**config.mk**
```make
export PLATFORM = asap7
export DESIGN_NAME = cpuy_periph
export DESIGN_NICKNAME = d
export VERILOG_FILES = /design/src/rtl/cpuy_pkg.sv /design/src/rtl/cpuy_timer.sv /design/src/rtl/cpuy_periph.sv
export SDC_FILE = /design/constraint.sdc
export NUM_CORES = 1
export LEC_CHECK = 0
export ABC_AREA = 1
export BUFFER_PORTS_ARGS = -buffer_cell BUFx2_ASAP7_75t_R
export CORE_MARGIN = 1
export CORE_UTILIZATION = 38
export CORNER = BC
export CTS_CLUSTER_SIZE = 14
export DETAILED_ROUTE_END_ITERATION = 8
export PLACE_DENSITY = 0.58
export SETUP_SLACK_MARGIN = 40.0
export SLEW_MARGIN = 40
export SYNTH_ARGS = -nofsm -noshare
export SYNTH_HDL_FRONTEND = slang
export SYNTH_SLANG_ARGS = --single-unit
```
**constraint.sdc**
```tcl
# times in ps, capacitances in fF
create_clock -name clk -period 630 [get_ports clk]
set_input_delay 126 -clock clk [delete_from_list [all_inputs] [get_ports clk]]
set_output_delay 126 -clock clk [all_outputs]
set_load 2 [all_outputs]
```
**src/rtl/cpuy_pkg.sv**
```systemverilog
// Shared constants for the cpuy execution peripherals.
// Covers the ALU function codes, the stack depth and the timer direction encoding.
package cpuy_pkg;

   localparam int STACK_DEPTH_DEF = 8;

   localparam logic DIR_DOWN = 1'b0;
   localparam logic DIR_UP   = 1'b1;

   typedef enum logic [3:0] {
      FN_ADD  = 4'h0,
      FN_ADC  = 4'h1,
      FN_SUB  = 4'h2,
      FN_SBB  = 4'h3,
      FN_AND  = 4'h4,
      FN_OR   = 4'h5,
      FN_XOR  = 4'h6,
      FN_NOT  = 4'h7,
      FN_SHL  = 4'h8,
      FN_SHR  = 4'h9,
      FN_RLC  = 4'hA,
      FN_RRC  = 4'hB,
      FN_MUL  = 4'hC,
      FN_INC  = 4'hD,
      FN_DEC  = 4'hE,
      FN_PASS = 4'hF
   } alu_fn_e;

   function automatic logic [15:0] timer_terminal(input logic dir);
      return (dir == DIR_UP) ? 16'hFFFF : 16'h0000;
   endfunction

endpackage

```
**src/rtl/cpuy_timer.sv**
```systemverilog
// 16-bit up/down timer with a reload register and a sticky done flag.
// A load takes priority over counting; an ack takes priority over a terminal hit.
module cpuy_timer
   import cpuy_pkg::*;
(
   input  logic        clk,
   input  logic        rst,
   input  logic        en_i,
   input  logic        set_i,
   input  logic        dir_i,
   input  logic        reload_i,
   input  logic        ack_i,
   input  logic [15:0] count_i,
   output logic        done_o
);

   logic [15:0] cnt_q, cnt_d;
   logic [15:0] rld_q, rld_d;
   logic        done_q, done_d;
   logic        hit;

   always_comb begin
      cnt_d  = cnt_q;
      rld_d  = rld_q;
      done_d = done_q;
      hit    = 1'b0;
      if (set_i) begin
         cnt_d = count_i;
         rld_d = count_i;
      end else if (en_i) begin
         if (cnt_q == timer_terminal(dir_i)) begin
            hit = 1'b1;
            // Without reload the counter parks at the terminal value.
            if (reload_i) cnt_d = rld_q;
         end else if (dir_i == DIR_UP) begin
            cnt_d = cnt_q + 16'd1;
         end else begin
            cnt_d = cnt_q - 16'd1;
         end
      end
      if (ack_i)    done_d = 1'b0;
      else if (hit) done_d = 1'b1;
   end

   always_ff @(posedge clk) begin
      if (rst) begin
         cnt_q  <= '0;
         rld_q  <= '0;
         done_q <= 1'b0;
      end else begin
         cnt_q  <= cnt_d;
         rld_q  <= rld_d;
         done_q <= done_d;
      end
   end

   assign done_o = done_q;

endmodule

```
**src/rtl/cpuy_periph.sv**
```systemverilog
// Execution peripherals of the cpuy CPU: combinational ALU, return-address
// stack and two independent timers feeding the interrupt logic.
module cpuy_periph
   import cpuy_pkg::*;
#(
   parameter int STACK_DEPTH = STACK_DEPTH_DEF
) (
   input  logic        clk,
   input  logic        rst,
   input  logic        alu_en,
   input  logic [7:0]  alu_op,
   input  logic [7:0]  alu_a,
   input  logic [7:0]  alu_b,
   input  logic        alu_cin,
   output logic [7:0]  alu_res_l,
   output logic [7:0]  alu_res_h,
   output logic        alu_c,
   output logic        alu_z,
   output logic        alu_s,
   input  logic        stk_en,
   input  logic        stk_push,
   input  logic [11:0] stk_din,
   output logic [15:0] stk_dout,
   output logic        stk_full,
   output logic        stk_empty,
   input  logic        t0_en,
   input  logic        t0_set,
   input  logic        t0_dir,
   input  logic        t0_reload,
   input  logic        t0_ack,
   input  logic [15:0] t0_count,
   output logic        t0_done,
   input  logic        t1_en,
   input  logic        t1_set,
   input  logic        t1_dir,
   input  logic        t1_reload,
   input  logic        t1_ack,
   input  logic [15:0] t1_count,
   output logic        t1_done
);

   localparam int IDX_W = $clog2(STACK_DEPTH);
   localparam int SP_W  = IDX_W + 1;

   alu_fn_e     fn;
   logic [8:0]  sum9;
   logic [15:0] prod;
   logic        unused_op;

   assign fn        = alu_fn_e'(alu_op[4:1]);
   assign unused_op = ^{alu_op[7:5], alu_op[0]};

   always_comb begin
      alu_res_l = '0;
      alu_res_h = '0;
      alu_c     = 1'b0;
      alu_z     = 1'b0;
      alu_s     = 1'b0;
      sum9      = '0;
      prod      = 16'(alu_a) * 16'(alu_b);
      if (alu_en && !rst) begin
         case (fn)
            FN_ADD:  sum9 = {1'b0, alu_a} + {1'b0, alu_b};
            FN_ADC:  sum9 = {1'b0, alu_a} + {1'b0, alu_b} + {8'b0, alu_cin};
            FN_SUB:  sum9 = {1'b0, alu_a} - {1'b0, alu_b};
            FN_SBB:  sum9 = {1'b0, alu_a} - {1'b0, alu_b} - {8'b0, alu_cin};
            FN_AND:  sum9 = {1'b0, alu_a & alu_b};
            FN_OR:   sum9 = {1'b0, alu_a | alu_b};
            FN_XOR:  sum9 = {1'b0, alu_a ^ alu_b};
            FN_NOT:  sum9 = {1'b0, ~alu_a};
            FN_SHL:  sum9 = {alu_a[7], alu_a[6:0], 1'b0};
            FN_SHR:  sum9 = {alu_a[0], 1'b0, alu_a[7:1]};
            FN_RLC:  sum9 = {alu_a[7], alu_a[6:0], alu_cin};
            FN_RRC:  sum9 = {alu_a[0], alu_cin, alu_a[7:1]};
            FN_INC:  sum9 = {1'b0, alu_a} + 9'd1;
            FN_DEC:  sum9 = {1'b0, alu_a} - 9'd1;
            FN_PASS: sum9 = {1'b0, alu_b};
            default: sum9 = '0;
         endcase
         // Bit 8 of sum9 is the carry, borrow or shifted-out bit for non-MUL ops.
         if (fn == FN_MUL) begin
            alu_res_l = prod[7:0];
            alu_res_h = prod[15:8];
            alu_z     = (prod == 16'h0000);
            alu_s     = prod[15];
         end else begin
            alu_res_l = sum9[7:0];
            alu_c     = sum9[8];
            alu_z     = (sum9[7:0] == 8'h00);
            alu_s     = sum9[7];
         end
      end
   end

   logic [SP_W-1:0] sp_q, sp_d;
   logic [11:0]     mem_q [STACK_DEPTH];
   logic [11:0]     dout_q;
   logic [SP_W-1:0] sp_m1;
   logic            push_ok, pop_ok;

   assign stk_full  = (sp_q == SP_W'(STACK_DEPTH));
   assign stk_empty = (sp_q == '0);
   assign push_ok   = stk_en &  stk_push & ~stk_full;
   assign pop_ok    = stk_en & ~stk_push & ~stk_empty;
   assign sp_m1     = sp_q - SP_W'(1);

   always_comb begin
      sp_d = sp_q;
      if (push_ok)     sp_d = sp_q + SP_W'(1);
      else if (pop_ok) sp_d = sp_m1;
   end

   always_ff @(posedge clk) begin
      if (rst) begin
         sp_q   <= '0;
         dout_q <= '0;
         for (int i = 0; i < STACK_DEPTH; i++) mem_q[i] <= '0;
      end else begin
         sp_q <= sp_d;
         if (push_ok) mem_q[sp_q[IDX_W-1:0]] <= stk_din;
         if (pop_ok)  dout_q <= mem_q[sp_m1[IDX_W-1:0]];
      end
   end

   assign stk_dout = {4'b0000, dout_q};

   cpuy_timer u_t0 (
      .clk      (clk),
      .rst      (rst),
      .en_i     (t0_en),
      .set_i    (t0_set),
      .dir_i    (t0_dir),
      .reload_i (t0_reload),
      .ack_i    (t0_ack),
      .count_i  (t0_count),
      .done_o   (t0_done)
   );

   cpuy_timer u_t1 (
      .clk      (clk),
      .rst      (rst),
      .en_i     (t1_en),
      .set_i    (t1_set),
      .dir_i    (t1_dir),
      .reload_i (t1_reload),
      .ack_i    (t1_ack),
      .count_i  (t1_count),
      .done_o   (t1_done)
   );

endmodule

```
==> results of run 1 <==
## power groups by stage
stage	clock, mW	sequential (mW)	combinational, mW
5_1_grt	0.524	0.477	0.738
3_5_place_dp	0	0.488	0.683
6_report	0.506	0.476	0.707
2_1_floorplan	0	0.485	0.574
4_1_cts	0.510	0.476	0.700
3_3_place_gp	0	0.488	0.680
## registers in the layout (all words and copies together), names as in the netlist
signal and cells:
u_t0.rld_q 16, mem_q 96, dout_q 12, u_t1.done_o 1, sp_q 4, u_t1.rld_q 16
u_t1.cnt_q 16, u_t0.done_o 1, u_t0.cnt_q 16
## final timing paths
path | startpoint | to | slack (ps)
setup / recovery | alu_b[3] | alu_z | -33
hold / removal | mem_q[6][8] | mem_q[6][8] | 43
setup reg to reg | u_t1.cnt_q[0] | u_t1.cnt_q[15] | 213
hold reg to reg | mem_q[6][8] | mem_q[6][8] | 43
## kinds of logic (layout without fill, tap and decap cells)
family,after synthesis,count (layout),share of synthesized area
simple gates,457,457,0.214
xor+xnor,110,110,0.0886
buf+inv,389,523,0.109
compound gates,484,484,0.277
fa+ha+maj,52,52,0.0526
other cells,1,4,0.000218
flops,178,178,0.259
## cell usage after synthesis (6+ instances only)
| master | number | area [um^2] |
|---|---|---|
| AND2x2 | 115 | 10.1 |
| AND2x4 | 9 | 1.31 |
| AND3x1 | 44 | 3.85 |
| AND4x1 | 14 | 1.43 |
| AND5x1 | 6 | 0.700 |
| AO21x1 | 93 | 8.14 |
| AO221x1 | 31 | 4.52 |
| AO22x1 | 87 | 11.4 |
| AO32x1 | 62 | 7.23 |
| AOI21x1 | 46 | 5.37 |
| AOI22x1 | 7 | 1.02 |
| BUFx2 | 75 | 5.47 |
| BUFx3 | 7 | 0.612 |
| BUFx6f | 13 | 1.90 |
| DFFHQNx1 | 178 | 51.9 |
| FAx1 | 51 | 10.4 |
| INVx1 | 276 | 12.1 |
| INVx2 | 11 | 0.642 |
| NAND2x1 | 103 | 9.01 |
| NAND3x1 | 10 | 1.60 |
| NOR2x1 | 111 | 9.71 |
| OA211x2 | 14 | 1.63 |
| OA21x2 | 93 | 9.49 |
| OAI21x1 | 33 | 3.85 |
| OR2x2 | 18 | 1.57 |
| OR4x1 | 7 | 0.714 |
| XNOR2x2 | 21 | 3.37 |
| XOR2x2 | 82 | 13.2 |
## placed cells by master (no fill, tap or decap), drive strengths merged, types with 11 or more instances in the layout
cell | Yosys | routed
OR2 | 18 | 18
AO21 | 95 | 95
AO32 | 62 | 62
BUF | 99 | 226
OA21 | 93 | 93
FA | 51 | 51
OAI21 | 33 | 33
OA211 | 14 | 14
NOR2 | 114 | 114
AND3 | 47 | 47
DFFHQN | 178 | 178
AO22 | 88 | 88
NAND3 | 11 | 11
AO221 | 31 | 31
INV | 290 | 295
AND4 | 14 | 14
XNOR2 | 24 | 24
NAND2 | 107 | 107
AOI21 | 46 | 46
AND2 | 124 | 124
XOR2 | 86 | 86
## cell type report
cell class / instances / area [um^2] / area share
Clock buffer: 24 / 6.75 / 0.0302
Clock inverter: 7 / 1.14 / 0.00509
Inverter: 290 / 13.1 / 0.0586
Multi-Input combinational cell: 1103 / 127 / 0.571
Sequential cell: 178 / 51.9 / 0.232
Tap cell: 168 / 4.90 / 0.0219
Tie cell: 4 / 0.175 / 0.000784
Timing Repair Buffer: 202 / 17.9 / 0.0801
## worst max-delay path, cell delays in order
cell,delay [ps]
BUFx12f,11
BUFx6f,15
AND2x2,15
XOR2x2,24
XOR2x2,27
FAx1,30
INVx1,15
FAx1,29
INVx1,14
FAx1,40
OR2x2,25
OA21x2,14
AOI21x1,10
AND3x1,20
NOR2x1,11
XOR2x2,28
NAND2x1,6
OR4x1,24
NOR2x1,11
NAND3x1,11
AOI21x1,9
BUFx3,16
## layer usage
metal	up-vias	wire length [um]	GRT usage
M6	0	1	0
M5	6	143	0.0201
M4	123	326	0.0176
M7	-	0	0
M2	8201	1930	0.219
M3	700	2180	0.175
M1	5694	-	-
## timing repair
action / in CTS / in global routing
pin swaps: 45 / 34
setup buffers: 11 / 4
setup endpoints to repair: 16 / 13
resized for setup: 45 / 16
==> results.md, run 1 <==
* Status: finished with violations
* Failing checks: negative setup slack
* Post-synthesis cell area at 200 um^2
* Worst EP required at 504 ps
* Design area at 223 um^2
* Rows at between 80 and 90
* Final setup fails at 5
* TritonRoute pass-1 iters at 4
* Leak pwr at 152 nW
* Synth Flop Type: DFFHQNx1
* # Max-Cap Violations at 0
* Tcrit/Tclk final at 1.05
* Drt drc at 0
* Post-layout power at 1.69 mW
* HP Class: reg -> reg
* # H-tree levels at 4
* Clock transition at path regs at 12 ps
* Final WL at 4580 um
* Starting density of the core at 0.386
* Crit start category: input pin
* CTS tree: built
* Core area at 519 um^2
* Number of global-route vias before repair at 13300
* Cells after Synth at 1671
* Netlist cell types at 51
* Flop pwr share at 0.282
* Vias/cell at 7.45
* Die H at 25.0 um
* Worst-case reg-to-reg path depth at 18
* Largest net degree at the start of global routing at 55
* Starting DRT DRC Count at 260
* Kind of end point of the critical path: primary output
* Final Non-Filler Cells at between 1500 and 2000
* Hold slack at between 40 and 50 ps
* Clock power share at 0.300
* DP Cell Count at 1926
* Die footprint at around 620 um^2
* ANT nets after route at 0
* Final Hold Violating Endpoints at 0
* GRT Total Usage at 0.0887
* Num CTS Buffers at 17
* Number of buffers added on ports at 114
* Max Freq at 1.51 GHz
* Util after Layout at 0.430
* Nets at 1931
* Area growth, synth to finish at 11.5%
* Vias at ~15000
* Setup ws final at -33.2 ps
* Fillers at about 2600
* Combinational group share of total power at 0.419
* Dpl ws at -52.1 ps
* Hold Path Depth at 2
* Sw Share at 0.333
* PwrDens at 7560 nW/um^2
* Rel. slew slack at 0.541
* Syn_area_per_cell at 0.120 um^2
* Post-synthesis sequential area ratio at 0.259
* NetSw at around 0.56 mW
* VDD IR max at 3450 uV
* Post-DR wirelength/cell at 2.32 um
* Setup TNS at -114 ps
* Worst-margin pin slew at approximately 150 ps
* Placed Area at 211 um^2
* Final slew viol count at 0
* Antenna Cells at 0
* Critical Path AT at around 540 ps
* Clock Latency Late Sink at just over 60 ps
* Cts-stage hold buffer count at 0
* Async S/R FF share, synth at 0
* Crit-path max FO at 6
* CP Class: in -> out
* Die width at 25.0 um
* Grt ovf at 0
* First-pass GRT wire length at 7070 um
* Share of cells above drive strength 1 at 0.350
* FF+latch count, synth at around 180
* IO Pins at 123
* Placer congestion estimate at about 0.59
* Synth warn at 1
* Sink Count at ~180
* Clock Tree Buf Depth at 2
* RSZ-0062 raised after global routing: true
* CTS Root Cell: BUFx8
* Int Pwr at ~1.1 mW
* Min Tclk post-route at 663 ps
* Final clock skew at 6.43 ps
* DP HPWL at 3370 um
No activity file was read; power rests on OpenSTA's default activity.
==> inputs of run 2 (changes only) <==
--- a/config.mk
+++ b/config.mk
@@ -12,6 +12,7 @@
 export CORNER = BC
 export CTS_CLUSTER_SIZE = 14
 export DETAILED_ROUTE_END_ITERATION = 8
+export GPL_ROUTABILITY_DRIVEN = 0
 export PLACE_DENSITY = 0.58
 export SETUP_SLACK_MARGIN = 40.0
 export SLEW_MARGIN = 40
==> constraint.sdc (replaced) <==
# times in ps, capacitances in fF
create_clock -name clk -period 630 [get_ports clk]
set_input_delay 31.5 -clock clk [delete_from_list [all_inputs] [get_ports clk]]
set_output_delay 31.5 -clock clk [all_outputs]
set_load 2 [all_outputs]
==> results.md, run 2 (synthesis results as in run 1) <==
* Wire length on M4 at 303 um (-7.1%)
* Area growth, synth to finish at 8.95%
* Rows at 84 (unchanged)
* CTS Root Cell: BUFx8
* Delay-heaviest family, CP: adder cells
* Final setup fails at 0 (-5)
* Clock Latency Late Sink at 63 ps (+2 ps)
* Clock Tree Buf Depth at 2 (unchanged)
* Tcrit/Tclk final at 0.828 (-0.224)
* M3 WL at 2150 um (-1.0%)
* Die width at 25.0 um (unchanged)
* M2 WL at 1940 um (+0.36%)
* Vias/cell at 7.45 (about the same)
* Num CTS Buffers at 17 (unchanged)
* Crit-path slowest cell: FAx1
* Cell chain of the critical path: BUFx2 > NAND2x1 > NOR2x1 > FAx1 > XNOR2x2 > FAx1 > FAx1 > INVx1 > FAx1 > INVx1 > FAx1 > INVx1 > OAI21x1 > AO21x1 > AO221x1 > NAND2x1 > AO21x1 > XOR2x2 > NAND3x1 > AOI21x1 > BUFx2
* Nets at 1913 (-0.93%)
* Final Hold Violating Endpoints at 0 (unchanged)
* DP HPWL at 3190 um (-5.3%)
* Min Tclk post-route at 522 ps (-141 ps)
* Starting density of the core at 0.386 (unchanged)
* Most frequent cells in the layout: INVx1 (276), DFFHQNx1 (178), BUFx2 (177)
* Setup TNS at 0 ps (+114 ps)
* Sink Count at 178 (unchanged)
* Number of global-route vias before repair at 13400 (+0.16%)
* TritonRoute pass-1 iters at 5 (+1)
* First-pass GRT wire length at 6970 um (-1.4%)
* Post-DR wirelength/cell at 2.32 um (about the same)
* Core area at 519 um^2 (unchanged)
* VDD IR max at 2870 uV (-17%)
* Worst-margin pin slew at 145 ps (-2.21 ps)
* Number of buffers added on ports at 114 (unchanged)
* Starting DRT DRC Count at 320 (+23%)
* HP Class: in -> reg
* Antenna Cells at 0 (unchanged)
* # Max-Cap Violations at 0 (unchanged)
* RSZ-0062 raised after global routing: false
* Leak pwr at 146 nW (-4.2%)
* Largest net degree at the start of global routing at 55 (unchanged)
* Share of cells above drive strength 1 at 0.337 (-0.0127)
* Rel. slew slack at 0.548 (+0.00691)
* Max reg flops at 96 (unchanged)
* Clock transition at path regs at 11 ps (about the same)
* Final clock skew at 8.48 ps (+2.05 ps)
* Crit start category: input pin
* CTS resizes at 0 (-100%)
* Util after Layout at 0.420 (-0.00974)
* Crit-path max FO at 14 (+8)
* Grt ovf at 0 (unchanged)
* Setup bufs post-CTS at 0 (-11)
* Dpl ws at 110 ps (+163 ps)
* Worst EP required at 599 ps (+95 ps)
* Setup ws final at 108 ps (+141 ps)
* CTS tree: built
* Vias at 14600 (-0.96%)
* Final slew viol count at 0 (unchanged)
* Max Freq at 1.92 GHz (+27%)
* ANT nets after route at 0 (unchanged)
* IO Pins at 123 (unchanged)
* Critical Path AT at 490 ps (-47 ps)
* CP Class: in -> out
* Max stage delay on crit path at 46 ps (+6 ps)
* Status: complete, no violations
* Final WL at 4530 um (-0.94%)
* Die H at 25.0 um (unchanged)
* Worst path most repeated cell: FAx1
* Drt drc at 0 (unchanged)
* Kind of end point of the critical path: primary output
* Die footprint at 623 um^2 (unchanged)
* # H-tree levels at 4 (unchanged)
* GRT Total Usage at 0.0879 (-0.000818)
* Most common cell after layout, fill and taps aside: INVx1
* Buf/Inv on CP at 5 (unchanged)
* PwrDens at 7510 nW/um^2 (-0.68%)
* Biggest register: mem_q
## run 2: repair_timing
item | in CTS | in global routing
hold buffers | 57 | 6
endpoints found under the hold margin | 129 | 6
endpoints found under the setup margin | 0 | 0
## run 2: area by class of cell
class	count	area, um^2
Sequential cell	178	51.9
Clock inverter	9	1.18
Timing Repair Buffer	184	13.7
Multi-Input combinational cell	1103	126
Tie cell	4	0.175
Fill cell	2618	301
Clock buffer	22	6.85
Tap cell	168	4.90
Inverter	290	13.0
## run 2: path summary, 6_finish.rpt
check	depth (start not counted)	startpoint	slack (ps)	end
worst max-delay path	21	alu_a[1]	108	alu_z
worst min-delay path	4	t1_count[5]	2	u_t1.rld_q[5]
worst max register to register	18	u_t1.cnt_q[0]	216	u_t1.cnt_q[15]
worst min register to register	2	mem_q[6][9]	43	mem_q[6][9]
## run 2: routing by layer
metal | share of wire | vias up | GRT usage
M2 | 0.43 | 8094 | 0.215
M1 | - | 5662 | -
M4 | 0.067 | 134 | 0.0153
M5 | 0.030 | 0 | 0.0216
M7 | 0 | - | 0
M3 | 0.47 | 693 | 0.175
M6 | 0 | 0 | 0
## run 2: tightest hold or removal path: cells and delay by family
kind	cells	cell delay (ps)
AND/OR/NAND/NOR	1	10
AO/OA/AOI/OAI	1	9
buffers and inverters	2	23
## run 2: report_power, final
part	total [mW]	switching [mW]	internal, mW	leakage [nW]
logic	0.637	0.336	0.301	109
registers	0.476	0.0183	0.457	29.1
clock network	0.526	0.202	0.325	7.70
total	1.64	0.556	1.08	146
## run 2: metrics by stage
| stage | area [um^2] | hold slack [ps] | power [mW] | cells |
|---|---|---|---|---|
| floorplan | 200 | 35.9 | 1.05 | 1674 |
| global placement | 205 | 41.9 | 1.11 | 1860 |
| detailed placement | 205 | 42.3 | 1.11 | 1860 |
| CTS | 217 | 0.0438 | 1.64 | 1948 |
| global route | 218 | 0.203 | 1.69 | 1958 |
| finish | 218 | 1.96 | 1.64 | 1958 |
==> inputs of run 3 (changes only) <==
==> constraint.sdc (replaced) <==
# times in ps, capacitances in fF
create_clock -name clk -period 430 [get_ports clk]
set_input_delay 21.5 -clock clk [delete_from_list [all_inputs] [get_ports clk]]
set_output_delay 21.5 -clock clk [all_outputs]
set_load 2 [all_outputs]
==> results.md, run 3 (synthesis results as in run 1) <==
* Status: finished with violations
* Failing checks: negative setup slack
* M4 global-route usage at 0.0200 (+0.00476)
* Most common cell after layout, fill and taps aside: INVx1
* # Max-Cap Violations at 0 (unchanged)
* Worst r2r src: u_t1.cnt_q[2]
* Antenna Cells at 0 (unchanged)
* Biggest register: mem_q
* Die width at 25.0 um (unchanged)
* Crit-path slowest cell: FAx1
* Rows at 84 (unchanged)
* Crit-path max FO at 6 (-8)
* Setup TNS at -61.5 ps (-61.5 ps)
* Grt peak-use layer: M2
* VDD IR max at 3990 uV (+39%)
* Final setup fails at 5 (+5)
* Final WL at 4770 um (+5.1%)
* Design area at 232 um^2 (+6.2%)
* Final clock skew at 5.76 ps (-2.73 ps)
* Number of global-route vias before repair at 13900 (+4.0%)
* DP HPWL at 3450 um (+8.0%)
* CTS Root Cell: BUFx8
* PwrDens at 10700 nW/um^2 (+42%)
* Int Pwr at 1.61 mW (+49%)
* Max stage delay on crit path at 42 ps (-5 ps)
* CTS tree: built
* R2r setup slk at 48 ps (-168 ps)
* Starting DRT DRC Count at 337 (+5.3%)
* Vias at 15300 (+4.8%)
* IO Pins at 123 (unchanged)
* GR Util M2 at 0.225 (+0.00993)
* Post-DR wirelength/cell at 2.28 um (-1.6%)
* Num CTS Buffers at 17 (unchanged)
* Sink Count at 178 (unchanged)
* NetSw at 0.857 mW (+54%)
* Share of cells above drive strength 1 at 0.391 (+0.0545)
* TritonRoute pass-1 iters at 4 (-1)
* Most frequent cells in the layout: INVx1 (271), BUFx2 (193), DFFHQNx1 (178)
* Max reg flops at 96 (unchanged)
* Largest net degree at the start of global routing at 55 (unchanged)
* Final Hold Violating Endpoints at 0 (unchanged)
* Crit start category: input pin
* Clock Tree Buf Depth at 2 (unchanged)
* Buf/Inv on CP at 6 (+1)
* Core area at 519 um^2 (unchanged)
* Clock transition at path regs at 12 ps (about the same)
* Grt ovf at 0 (unchanged)
* Clock Latency Late Sink at 61 ps (-2 ps)
* Die footprint at 623 um^2 (unchanged)
* Area growth, synth to finish at 15.7%
* Die H at 25.0 um (unchanged)
* # H-tree levels at 4 (unchanged)
* Critical Path AT at 431 ps (-59 ps)
* Delay-heaviest family, CP: adder cells
* Final slew viol count at 0 (unchanged)
* RSZ-0062 raised after global routing: true
* GRT Total Usage at 0.0919 (+0.00401)
* Cell chain of the critical path: BUFx2 > BUFx6f > AND2x2 > XOR2x2 > AO32x1 > FAx1 > INVx1 > FAx1 > INVx1 > FAx1 > XNOR2x2 > INVx2 > AND3x1 > NOR2x1 > XOR2x2 > NAND2x1 > OR4x1 > NOR2x1 > NAND3x1 > AOI21x1 > BUFx3
* Clock power share at 0.284 (-0.037)
* Max Freq at 2.21 GHz
* Combinational group share of total power at 0.434 (+0.045)
* Drt drc at 0 (unchanged)
* Placed Area at 212 um^2 (+3.3%)
* Leak pwr at 157 nW (+8.2%)
* Rel. slew slack at 0.549 (about the same)
* HP Class: in -> reg
* Critical path origin: alu_a[2]
* Tcrit/Tclk final at 1.05
* Kind of end point of the critical path: primary output
* GR M3 Demand/Resource at 0.184 (+0.00986)
* Sw Share at 0.347 (+0.00742)
* Starting density of the core at 0.386 (unchanged)
* Nets at 2046 (+7.0%)
* Setup ws final at -22.4 ps (-131 ps)
* ANT nets after route at 0 (unchanged)
* Worst-margin pin slew at 144 ps (-0.173 ps)
* Worst path most repeated cell: FAx1
* Worst EP required at 409 ps (-190 ps)
* Vias/cell at 7.30 (-1.9%)
* Min Tclk post-route at 452 ps
* Number of buffers added on ports at 114 (unchanged)
* First-pass GRT wire length at 7310 um (+4.9%)
* Flop pwr share at 0.282 (-0.008)
* CP Class: in -> out
* Hold Path Origin: t0_count[2]
## run 3: cell types whose count changed in the layout (fill, tap and decap cells not counted), sizes merged
| cell | change |
|---|---|
| BUF | +129 |
| CKINVDC | +2 |
| INV | +3 |
## run 3: metrics by stage
| stage | instances | setup WS, ps | util | power [mW] | hold slack (ps) |
|---|---|---|---|---|---|
| final | 2092 | -22.4 | 0.446 | 2.47 | 1.53 |
| after global routing | 2092 | -38.2 | 0.446 | 2.54 | 0.126 |
| after CTS | 2075 | -24.0 | 0.441 | 2.46 | 0.0226 |
| after detailed placement | 1932 | -42.1 | 0.408 | 1.72 | 38.9 |
| after global placement | 1932 | -35.9 | 0.408 | 1.72 | 39.1 |
| after floorplan | 1674 | -0.778 | - | 1.55 | 25.9 |
## run 3: final timing paths
kind,endpoint,cells after the start
worst max-delay path,alu_z,21
worst min-delay path,u_t0.rld_q[2],4
worst max register to register,u_t1.cnt_q[15],20
worst min register to register,mem_q[5][11],2
## run 3: layout make-up
| class | instances | area [um^2] |
|---|---|---|
| Fill cell | 2624 | 288 |
| Multi-Input combinational cell | 1103 | 127 |
| Sequential cell | 178 | 51.9 |
| Timing Repair Buffer | 317 | 26.6 |
| Inverter | 290 | 13.1 |
| Clock buffer | 18 | 5.54 |
| Tap cell | 168 | 4.90 |
| Clock inverter | 14 | 2.07 |
| Tie cell | 4 | 0.175 |
## run 3: tightest hold or removal path, delay by kind of cell
| family | cells | cell delay [ps] |
|---|---|---|
| AOI/OAI and AO/OA | 1 | 13 |
| buffers and inverters | 2 | 24 |
| and+or+nand+nor | 1 | 14 |
## run 3: per-layer routing
metal | up-vias | wire length, um
M7 | - | 0
M3 | 791 | 2300
M4 | 117 | 373
M5 | 0 | 111
M1 | 5923 | -
M2 | 8450 | 1980
M6 | 0 | 0
## run 3: power by group through the flow
stage | combinational, mW | clock (mW) | sequential (mW)
3_3_place_gp | 1.00 | 0 | 0.714
2_1_floorplan | 0.841 | 0 | 0.710
3_5_place_dp | 1.00 | 0 | 0.714
4_1_cts | 1.05 | 0.708 | 0.696
5_1_grt | 1.12 | 0.728 | 0.697
6_report | 1.07 | 0.701 | 0.696
## run 3: repair_timing
item                       in CTS  in global routing
setup endpoints to repair      17                 14
hold endpoints to repair      156                  2
pin swaps                      46                 49
gates resized for setup        35                 29
setup buffers                  18                 15
hold buffers                   93                  2
cloned                          0                  0
